## src/rtl/mult_pkg.sv

```systemverilog
// rtl/mult_pkg.sv - shared state type and default parameters for the batch sequencer
package mult_pkg;

  typedef enum logic [1:0] {
    IDLE,
    FEED,
    DRAIN,
    RESULT
  } batch_state_t;

  localparam int LOGDEPTH_DEF = 6;
  localparam int WIDTH_DEF    = 32;
  localparam int TIMEOUT_DEF  = 256;

endpackage

```

## src/rtl/beat_watchdog.sv

```systemverilog
// rtl/beat_watchdog.sv - idle-cycle counter that flags TIMEOUT consecutive enabled cycles
module beat_watchdog #(
  parameter int TIMEOUT = 256
) (
  input  logic clk,
  input  logic rst,
  input  logic clear,
  input  logic enable,
  output logic expired
);

  localparam int CW = $clog2(TIMEOUT + 1);
  localparam logic [CW-1:0] LIMIT = CW'(TIMEOUT - 1);

  logic [CW-1:0] cnt_q, cnt_d;

  always_comb begin
    cnt_d = cnt_q;
    if (clear) begin
      cnt_d = '0;
    end else if (enable && (cnt_q != LIMIT)) begin
      cnt_d = cnt_q + CW'(1);
    end
  end

  always_ff @(posedge clk) begin
    if (rst) begin
      cnt_q <= '0;
    end else begin
      cnt_q <= cnt_d;
    end
  end

  // The cycle that would be the TIMEOUT-th without a beat is the one that fires.
  assign expired = enable && !clear && (cnt_q == LIMIT);

endmodule

```

## src/rtl/mult_batch_ctrl.sv

```systemverilog
// rtl/mult_batch_ctrl.sv - feeds one batch of operand pairs to the multiplier and sums the read-back
module mult_batch_ctrl
  import mult_pkg::*;
#(
  parameter int LOGDEPTH = LOGDEPTH_DEF,
  parameter int WIDTH    = WIDTH_DEF,
  parameter int TIMEOUT  = TIMEOUT_DEF
) (
  input  logic                      clk,
  input  logic                      rst,
  input  logic                      cmd_start,
  output logic                      busy,
  input  logic                      op_valid,
  output logic                      op_ready,
  input  logic [15:0]               op_a,
  input  logic [15:0]               op_b,
  output logic                      EN_mult,
  output logic [15:0]               mult_input0,
  output logic [15:0]               mult_input1,
  input  logic                      RDY_mult,
  output logic                      EN_blockRead,
  input  logic                      VALID_memVal,
  input  logic [WIDTH-1:0]          memVal_data,
  output logic                      result_valid,
  input  logic                      result_ready,
  output logic [WIDTH+LOGDEPTH-1:0] result_data,
  output logic [LOGDEPTH:0]         result_count,
  output logic                      err_timeout
);

  localparam int CW = LOGDEPTH + 1;
  localparam int AW = WIDTH + LOGDEPTH;
  localparam logic [CW-1:0] DEPTH_C = CW'(2 ** LOGDEPTH);
  localparam logic [CW-1:0] LAST_C  = DEPTH_C - CW'(1);

  batch_state_t  state_q, state_d;
  logic [CW-1:0] issued_q, issued_d;
  logic [CW-1:0] beats_q, beats_d;
  logic [AW-1:0] acc_q, acc_d;
  logic          err_q, err_d;
  logic          blkrd_q, blkrd_d;
  logic          accept, beat, wd_expired;

  assign accept      = op_valid && op_ready;
  assign beat        = (state_q == DRAIN) && VALID_memVal && (beats_q < DEPTH_C);
  assign EN_mult     = accept;
  assign mult_input0 = op_a;
  assign mult_input1 = op_b;

  beat_watchdog #(.TIMEOUT(TIMEOUT)) u_watchdog (
    .clk     (clk),
    .rst     (rst),
    .clear   ((state_q != DRAIN) || beat),
    .enable  (state_q == DRAIN),
    .expired (wd_expired)
  );

  always_ff @(posedge clk) begin
    if (rst) begin
      state_q  <= IDLE;
      issued_q <= '0;
      beats_q  <= '0;
      acc_q    <= '0;
      err_q    <= 1'b0;
      blkrd_q  <= 1'b0;
    end else begin
      state_q  <= state_d;
      issued_q <= issued_d;
      beats_q  <= beats_d;
      acc_q    <= acc_d;
      err_q    <= err_d;
      blkrd_q  <= blkrd_d;
    end
  end

  always_comb begin
    state_d  = state_q;
    issued_d = issued_q;
    beats_d  = beats_q;
    acc_d    = acc_q;
    err_d    = err_q;
    blkrd_d  = blkrd_q;
    case (state_q)
      IDLE: begin
        if (cmd_start) begin
          state_d  = FEED;
          issued_d = '0;
          beats_d  = '0;
          acc_d    = '0;
          err_d    = 1'b0;
        end
      end
      FEED: begin
        if (accept) begin
          issued_d = issued_q + CW'(1);
          if (issued_q == LAST_C) begin
            state_d = DRAIN;
            blkrd_d = 1'b1;
          end
        end
      end
      DRAIN: begin
        // A beat in the expiry cycle wins: it proves the source is still alive.
        if (beat) begin
          acc_d   = acc_q + AW'(memVal_data);
          beats_d = beats_q + CW'(1);
          blkrd_d = 1'b0;
          if (beats_q == LAST_C) begin
            state_d = RESULT;
          end
        end else if (wd_expired) begin
          state_d = RESULT;
          err_d   = 1'b1;
          blkrd_d = 1'b0;
        end
      end
      RESULT: begin
        if (result_ready) begin
          state_d = IDLE;
        end
      end
      default: state_d = IDLE;
    endcase
  end

  always_comb begin
    busy         = (state_q != IDLE);
    op_ready     = (state_q == FEED) && RDY_mult && (issued_q < DEPTH_C);
    result_valid = (state_q == RESULT);
    EN_blockRead = blkrd_q;
    result_data  = acc_q;
    result_count = beats_q;
    err_timeout  = err_q;
  end

endmodule

```

## config.mk

```make
export PLATFORM = asap7
export DESIGN_NAME = mult_batch_ctrl
export DESIGN_NICKNAME = d
export VERILOG_FILES = /design/src/rtl/mult_pkg.sv /design/src/rtl/beat_watchdog.sv /design/src/rtl/mult_batch_ctrl.sv
export SDC_FILE = /design/constraint.sdc
export NUM_CORES = 1
export LEC_CHECK = 0
export ABC_AREA = 1
export BUFFER_PORTS_ARGS = -buffer_cell BUFx2_ASAP7_75t_R
export CORE_AREA = 1 1 16.8 17
export CORNER = TC
export CTS_CLUSTER_DIAMETER = 40
export DETAILED_ROUTE_END_ITERATION = 12
export DIE_AREA = 0 0 17.8 18
export PLACE_DENSITY = 0.59
export REMOVE_ABC_BUFFERS = 1
export SLEW_MARGIN = 30
export SYNTH_ARGS = -nofsm -noshare
export SYNTH_HDL_FRONTEND = slang
export SYNTH_SLANG_ARGS = --single-unit
```

## constraint.sdc

```tcl
# times in ps, capacitances in fF
create_clock -name clk -period 295 [get_ports clk]
set_input_delay 29.5 -clock clk [delete_from_list [all_inputs] [get_ports clk]]
set_output_delay 29.5 -clock clk [all_outputs]
set_load 1 [all_outputs]
```

==> results of run 1 <==
-- state kept, by name (all words and copies together) (netlist names) --
name and count:
issued_q 7, result_count 7, u_watchdog.cnt_q 9, err_timeout 1, EN_blockRead 1, result_data 38, state_q 2
-- through the flow --
step           power (mW)  instance area (sq um)
5_1_grt             0.977                    110
3_3_place_gp        0.753                    106
3_5_place_dp        0.754                    106
6_report            0.939                    110
2_1_floorplan       0.607                   84.8
4_1_cts             0.938                    109
-- area by class of cell --
| type | count | area (sq um) | area share [%] |
|---|---|---|---|
| repair buffers | 231 | 19.6 | 17.8 |
| clock inverters | 4 | 0.321 | 0.291 |
| multi-input cells | 564 | 60.1 | 54.5 |
| well taps | 116 | 3.38 | 3.07 |
| inverters | 142 | 6.68 | 6.06 |
| flip-flops and latches | 65 | 19.0 | 17.2 |
| clock buffers | 11 | 1.24 | 1.12 |
-- power groups by stage --
stage          Sequential (mW)  Combinational [mW]  Clock [mW]
3_5_place_dp             0.313               0.440           0
5_1_grt                  0.303               0.475       0.199
3_3_place_gp             0.313               0.440           0
2_1_floorplan            0.316               0.291           0
4_1_cts                  0.302               0.446       0.190
6_report                 0.302               0.450       0.186
-- worst min-delay path, stage by stage --
cell,delay (ps)
BUFx2,19
OAI21x1,18
OR3x1,18
AOI21x1,9
-- Yosys cell counts --
master      n  area, sq um
INVx1     121         5.29
OR4x1       1        0.102
BUFx3       5        0.437
OA21x2     10         1.02
DFFHQNx1   65         19.0
NAND3x1     3        0.481
FAx1        1        0.204
INVx3       4        0.292
BUFx2      37         2.70
XOR2x1      1        0.175
XNOR2x2    17         2.73
AOI211x1    4        0.700
AOI221x1    2        0.408
OR2x2       6        0.525
NAND2x1    98         8.57
OR3x1       4        0.350
AND3x1     20         1.75
BUFx6f      2        0.292
NAND2x2     5        0.729
AND2x2     71         6.21
XOR2x2     21         3.37
MAJx2       1        0.131
AO21x1     52         4.55
NOR2x1     62         5.42
AO32x1      1        0.117
AOI21x1   103         12.0
INVx2      17        0.991
XNOR2x1     1        0.175
NOR2x2      5        0.729
AO22x1      1        0.131
OA211x2     5        0.583
AND4x2      1        0.117
OAI22x1     1        0.146
BUFx4f      1        0.117
OAI21x1    67         7.81
-- cells by family (layout without fill, tap and decap cells) --
logic type / Yosys count / count (layout) / share of synthesized area, %
simple gates: 276 / 276 / 28.3
flops: 65 / 65 / 21.5
buf+inv: 187 / 388 / 11.5
compound gates: 246 / 246 / 31.1
fa+ha+maj: 2 / 2 / 0.380
xor+xnor: 40 / 40 / 7.30
-- how the worst max path moves through the flow --
stage	end
6_report	result_data[24]
5_1_grt	result_data[24]
4_1_cts	result_data[24]
3_5_place_dp	result_data[33]
3_3_place_gp	result_data[33]
2_1_floorplan	result_data[37]
-- what timing repair did --
action	4_1_cts	5_1_grt
gates resized for setup	10	12
pin swaps	34	30
endpoints found under the setup margin	31	45
setup buffers	12	12
hold buffers	0	0
hold endpoints to repair	0	0
-- routing by layer --
metal	routed length, microns	track usage, %	up-vias	part of all wire, %
M1	-	-	2947	-
M2	815	17.1	3649	41
M3	935	15.3	225	47
M4	139	2.80	88	7.0
M5	70	1.74	36	3.5
M6	38	1.33	4	1.9
M7	0	0	-	0
==> reports/results.md, run 1 <==
| Result | Value | Unit |
| --- | --- | --- |
| Net switching component of the power | 0.374 | mW |
| Peak VDD IR | 4880 | uV |
| DR DRC count | 0 | - |
| Net count of the finished layout | 1085 | - |
| First-pass GRT wire length | 3190 | microns |
| Die Ht | 18 | microns |
| Max-Cap Viols | 0 | - |
| Die Footprint | 320 | sq um |
| Clock group share of total power | 19.9 | % |
| Tightest hold margin | 13.6 | ps |
| DP HPWL | 1680 | microns |
| Core occupancy in the finished layout | 44.7 | % |
| Clock latency on the worst-skew pair | 65 | ps |
| Reg2reg path depth | 15 | - |
| Maximum level of the CTS H-tree | 3 | - |
| Number of warnings printed during yosys synthesis | 1 | - |
| Internal power consumption | 0.564 | mW |
| Critical path data required time | 346 | ps |
| Reg-to-reg endpoint | result_data[24] | - |
| Reg2reg setup slack | -35 | ps |
| Min-Delay Path Class | in -> reg | - |
| Number of top-level pins | 154 | - |
| Library cell contributing the largest single delay on the critical path | DFFHQNx1 | - |
| Worst reg2reg path startpoint | result_data[0] | - |
| Total stage count of the critical path | 15 | - |
| Vias after detailed routing | 6949 | - |
| Ratio of routed vias to standard cells | 6.13 | - |
| Final cell count without fillers | 1133 | - |
| Overflow left after global routing | 0 | - |
| Maximum number of pins on one net before global-route repair | 35 | - |
| Data arrival at the endpoint of the critical path | 380 | ps |
| Input/output buffers | 89 | - |
| Worst-case hold path end point | err_timeout | - |
| Gpl congestion | 0.553 | - |
| Worst Clk Skew | 4.05 | ps |
| RSZ-0062 raised after global routing | yes | - |
| Hold path depth | 4 | - |
| Comb pwr share | 47.9 | % |
| CP endpoint kind | flop | - |
| Clock slew at reported path FFs | 24 | ps |
| Antenna cells | 0 | - |
| Instance count of the mapped netlist | 816 | - |
| Result of the run | complete, but fails checks | - |
| Number of design-rule violations left by the first detailed-router iteration | 69 | - |
| Leak pwr | 118 | nW |
| Vias in the first global route | 6814 | - |
| Seq/Total Area, Yosys | 21.5 | % |
| Final Slew Violations | 0 | - |
| Final TNS setup | -364 | ps |
| Detail-routed net length per standard cell | 1.77 | microns |
| Number of failing setup endpoints in the final timing report | 21 | - |
| Synth Register Bits | 65 | - |
| GRT Resource Usage Total | 7.72 | % |
| CTS Root Buffer Type | BUFx4 | - |
| Initial core utilization | 35.8 | % |
| Area of the core | 247 | sq um |
| Pre-CTS setup slack | -42.8 | ps |
| Average cell area after synthesis | 0.108 | sq um |
| Number of core rows | 58 | - |
| DRT Pass-1 Iters | 4 | - |
| Fill cells | 1356 | - |
| Layout overhead on the synthesized area | 24.8 | % |
| Final period demand of the worst path | 330 | ps |
| Power per cell area | 8510 | nW/um^2 |
| Critical path buffer and inverter count | 4 | - |
| Most frequent standard cell in the layout excluding fill and tap cells | BUFx3 | - |
| Count of different cell masters after synthesis | 35 | - |
| Seq pwr share | 32.2 | % |
| Kind of cell adding the most delay to the critical path | compound AO/OA/AOI/OAI gates | - |
| Post-route fraction of the period consumed by the critical path | 112 | % |
| Worst-path fanout max | 3 | - |
| Maximum number of buffers from clock root to sink | 2 | - |
| Cell chain of the critical path | INVx2 > NAND2x1 > INVx1 > FAx1 > NOR2x1 > OAI21x1 > NOR2x2 > INVx3 > NAND2x2 > AOI21x1 > BUFx3 > OAI21x1 > AOI21x1 > OAI21x1 > AOI21x1 | - |
| Violated checks | setup timing | - |
| Max frequency | 3.03 | GHz |
| Width of the die | 17.8 | microns |
| Most frequent cells in the layout | BUFx3, INVx1, AOI21x1, NAND2x1, BUFx2 | - |
| Fraction of layout instances using a drive strength above 1 | 41.5 | % |
| Start point of the critical path | result_data[0] | - |
| Cells after DPL | 1104 | - |
| Number of sinks on the clock net | 65 | - |
| Longest individual stage delay on the worst path | 57 | ps |
| Netlist Area Pre-Place | 88.3 | sq um |
| Number of hold violations in the final report | 0 | - |
| Wirelength, routed | 2000 | microns |
| Clock tree from TritonCTS | done | - |
| Fraction of power spent switching nets | 39.9 | % |
| Worst setup slack after layout | -34.7 | ps |
| Worst max-slew margin expressed relative to the limit | 64.4 | % |
| Detail Route Antenna Nets | 0 | - |
| Clock buffer count from CTS | 9 | - |
| Slew at the pin closest to its max-slew limit | 114 | ps |
| Start point of the worst hold path | cmd_start | - |
| Worst Setup Path Type | reg -> reg | - |
| Critical path launch point type | flop | - |
Power figures use the tool's default switching activity.
==> run 2: changes to the inputs <==
--- a/config.mk
+++ b/config.mk
@@ -7,12 +7,14 @@
 export LEC_CHECK = 0
 export ABC_AREA = 1
 export BUFFER_PORTS_ARGS = -buffer_cell BUFx2_ASAP7_75t_R
-export CORE_AREA = 1 1 16.8 17
+export CELL_PAD_IN_SITES_DETAIL_PLACEMENT = 1
+export CELL_PAD_IN_SITES_GLOBAL_PLACEMENT = 2
+export CORE_AREA = 1 1 18 18.2
 export CORNER = TC
 export CTS_CLUSTER_DIAMETER = 40
 export DETAILED_ROUTE_END_ITERATION = 12
-export DIE_AREA = 0 0 17.8 18
-export PLACE_DENSITY = 0.59
+export DIE_AREA = 0 0 19 19.2
+export PLACE_DENSITY = 0.79
 export REMOVE_ABC_BUFFERS = 1
 export SLEW_MARGIN = 30
 export SYNTH_ARGS = -nofsm -noshare
==> reports/results.md, run 2 (same netlist as run 1, synthesis figures left out) <==
| Result | Value | Unit | Change |
| --- | --- | --- | --- |
| Detail Route Antenna Nets | 0 | - | unchanged |
| Width of the die | 19 | microns | +6.7% |
| Fill cells | 1955 | - | +44% |
| Maximum number of buffers from clock root to sink | 2 | - | unchanged |
| Reg2reg path depth | 14 | - | -1 |
| Peak VDD IR | 2880 | uV | -41% |
| Most frequent cells in the layout | BUFx3, INVx1, AOI21x1, NAND2x1, BUFx2 | - |  |
| Cell chain of the critical path | INVx2 > NAND2x1 > INVx1 > FAx1 > NOR2x1 > OAI21x1 > NOR2x2 > INVx3 > NAND2x2 > AOI21x1 > OAI21x1 > NAND2x2 > AND2x2 > OA21x2 | - |  |
| Slew at the pin closest to its max-slew limit | 120 | ps | +5.81 ps |
| Initial core utilization | 30.6 | % | -5.1 points |
| Hold path depth | 4 | - | unchanged |
| Result of the run | complete, but fails checks | - |  |
| Seq pwr share | 29.6 | % | -2.6 points |
| Start point of the worst hold path | op_valid | - |  |
| Vias in the first global route | 7106 | - | +4.3% |
| Clock group share of total power | 24.7 | % | +4.8 points |
| Most frequent standard cell in the layout excluding fill and tap cells | BUFx3 | - |  |
| Worst reg2reg path startpoint | result_data[0] | - |  |
| Library cell contributing the largest single delay on the critical path | DFFHQNx1 | - |  |
| Net switching component of the power | 0.385 | mW | +2.9% |
| GRT Resource Usage Total | 7.46 | % | -0.26 points |
| M3 WL post-DR | 1050 | microns | +12% |
| Critical path launch point type | flop | - |  |
| RSZ-0062 raised after global routing | yes | - |  |
| Number of top-level pins | 154 | - | unchanged |
| Critical path data required time | 348 | ps | +2 ps |
| Clock latency on the worst-skew pair | 66 | ps | about the same |
| Power per cell area | 9170 | nW/um^2 | +7.7% |
| DR DRC count | 0 | - | unchanged |
| Final period demand of the worst path | 330 | ps | +0.362 ps |
| Critical path buffer and inverter count | 3 | - | -1 |
| Worst-case hold path end point | EN_blockRead | - |  |
| Max reg flops | 38 | - | unchanged |
| Final Slew Violations | 0 | - | unchanged |
| Clock buffer count from CTS | 9 | - | unchanged |
| Number of sinks on the clock net | 65 | - | unchanged |
| Net count of the finished layout | 1084 | - | -0.092% |
| Die Ht | 19.2 | microns | +6.7% |
| CTS Root Buffer Type | BUFx4 | - |  |
| Worst setup slack after layout | -35.1 | ps | -0.362 ps |
| Total M4 wirelength after detailed routing | 127 | microns | -8.6% |
| Die Footprint | 365 | sq um | +14% |
| Gpl congestion | 0.544 | - | -1.7% |
| Maximum level of the CTS H-tree | 3 | - | unchanged |
| Antenna cells | 0 | - | unchanged |
| First-pass GRT wire length | 3450 | microns | +8.0% |
| Ratio of routed vias to standard cells | 6.16 | - | +0.40% |
| Multi-input gate area in the final layout | 60.2 | sq um | +0.22% |
| Max-Cap Viols | 0 | - | unchanged |
| Pre-CTS setup slack | -39.1 | ps | +3.72 ps |
| Longest individual stage delay on the worst path | 56 | ps | about the same |
| Data arrival at the endpoint of the critical path | 383 | ps | +3 ps |
| Fraction of power spent switching nets | 37.7 | % | -2.2 points |
| Routed M2 length | 921 | microns | +13% |
| Worst max-slew margin expressed relative to the limit | 62.6 | % | -1.8 points |
| Overflow left after global routing | 0 | - | unchanged |
| Detail-routed net length per standard cell | 1.93 | microns | +9.5% |
| Violated checks | setup timing | - |  |
| Worst-path fanout max | 3 | - | unchanged |
| Number of hold violations in the final report | 0 | - | unchanged |
| Vias after detailed routing | 7032 | - | +1.2% |
| Maximum number of pins on one net before global-route repair | 35 | - | unchanged |
| Min-Delay Path Class | in -> reg | - |  |
| Layout overhead on the synthesized area | 26.1 | % |  |
| Tightest hold margin | 10.8 | ps | -2.80 ps |
| Comb pwr share | 45.7 | % | -2.2 points |
| Wirelength, routed | 2210 | microns | +10% |
| Input/output buffers | 89 | - | unchanged |
| Fraction of layout instances using a drive strength above 1 | 41.9 | % | +0.43 points |
| Reg-to-reg endpoint | result_data[33] | - |  |
| CP endpoint kind | flop | - |  |
| Worst Setup Path Type | reg -> reg | - |  |
| Reg2reg setup slack | -35 | ps | about the same |
| Clock tree from TritonCTS | done | - |  |
| Area of the core | 288 | sq um | +17% |
| DRT Pass-1 Iters | 3 | - | -1 |
| Sequential Area | 19.0 | sq um | unchanged |
| Worst Clk Skew | 5.05 | ps | +1.00 ps |
| Post-route fraction of the period consumed by the critical path | 112 | % | +0.12 points |
| Clock slew at reported path FFs | 24 | ps | about the same |
| DP HPWL | 1850 | microns | +11% |
| Kind of cell adding the most delay to the critical path | simple AND/OR/NAND/NOR gates | - |  |
| Number of core rows | 63 | - | +8.6% |
| Number of design-rule violations left by the first detailed-router iteration | 50 | - | -28% |
| Total power of the final layout | 1.02 | mW | +8.8% |
| Max frequency | 3.03 | GHz | -0.11% |
| Internal power consumption | 0.636 | mW | +13% |
| Number of failing setup endpoints in the final timing report | 27 | - | +29% |
| Leak pwr | 118 | nW | +0.66% |
==> run 2: repair_timing <==
action                                  CTS  global route
hold buffers                              0             0
gates resized for setup                  15            14
endpoints found under the setup margin   36            45
gates cloned                              0             0
pin swaps                                33            42
setup buffers                            14             6
==> run 2: per-stage QoR <==
| stage | util [%] | setup TNS (ps) | area (sq um) | std cells |
|---|---|---|---|---|
| detailed placement | 37.1 | -533 | 107 | 1116 |
| global placement | 37.1 | -457 | 107 | 1116 |
| finish | 38.6 | -404 | 111 | 1142 |
| CTS | 38.4 | -578 | 111 | 1143 |
| floorplan | - | -5065 | 84.8 | 771 |
| global route | 38.6 | -957 | 111 | 1142 |
==> run 2: tightest hold or removal path: stages <==
cell and delay (ps):
BUFx2 16, AND2x4 23, OAI21x1 14, AOI21x1 8
==> run 2: power by group through the flow <==
stage | clock network, mW | logic, mW | registers (mW)
after global routing | 0.266 | 0.491 | 0.303
after global placement | 0 | 0.447 | 0.314
after CTS | 0.257 | 0.465 | 0.302
after detailed placement | 0 | 0.450 | 0.314
after floorplan | 0 | 0.291 | 0.316
final | 0.252 | 0.467 | 0.302
==> run 2: layer usage <==
metal  vias to the layer above  global-route usage, %  part of all wire, %
M6                           4                   1.23                  1.9
M7                           -                      0                    0
M1                        2945                      -                    -
M2                        3773                   16.2                   42
M4                          89                   2.54                  5.8
M5                          28                   1.59                  3.2
M3                         193                   15.2                   47
==> run 2: final cells by class <==
type / instances / area share, %
clock inverter: 2 / 0.131
clock buffer: 13 / 1.90
tap: 126 / 3.30
multi-input combinational: 564 / 54.0
sequential: 65 / 17.0
timing repair buffer: 230 / 17.7
inverter: 142 / 5.95
==> run 2: worst max path at each step <==
stage                         from              end  slack (ps)  depth (start not counted)
floorplan               state_q[0]  result_data[37]        -180                         10
global placement    result_data[0]  result_data[33]         -35                         14
detailed placement  result_data[0]  result_data[33]         -39                         14
CTS                 result_data[0]  result_data[24]         -39                         15
global route        result_data[0]  result_data[24]         -56                         15
finish              result_data[0]  result_data[33]         -35                         14
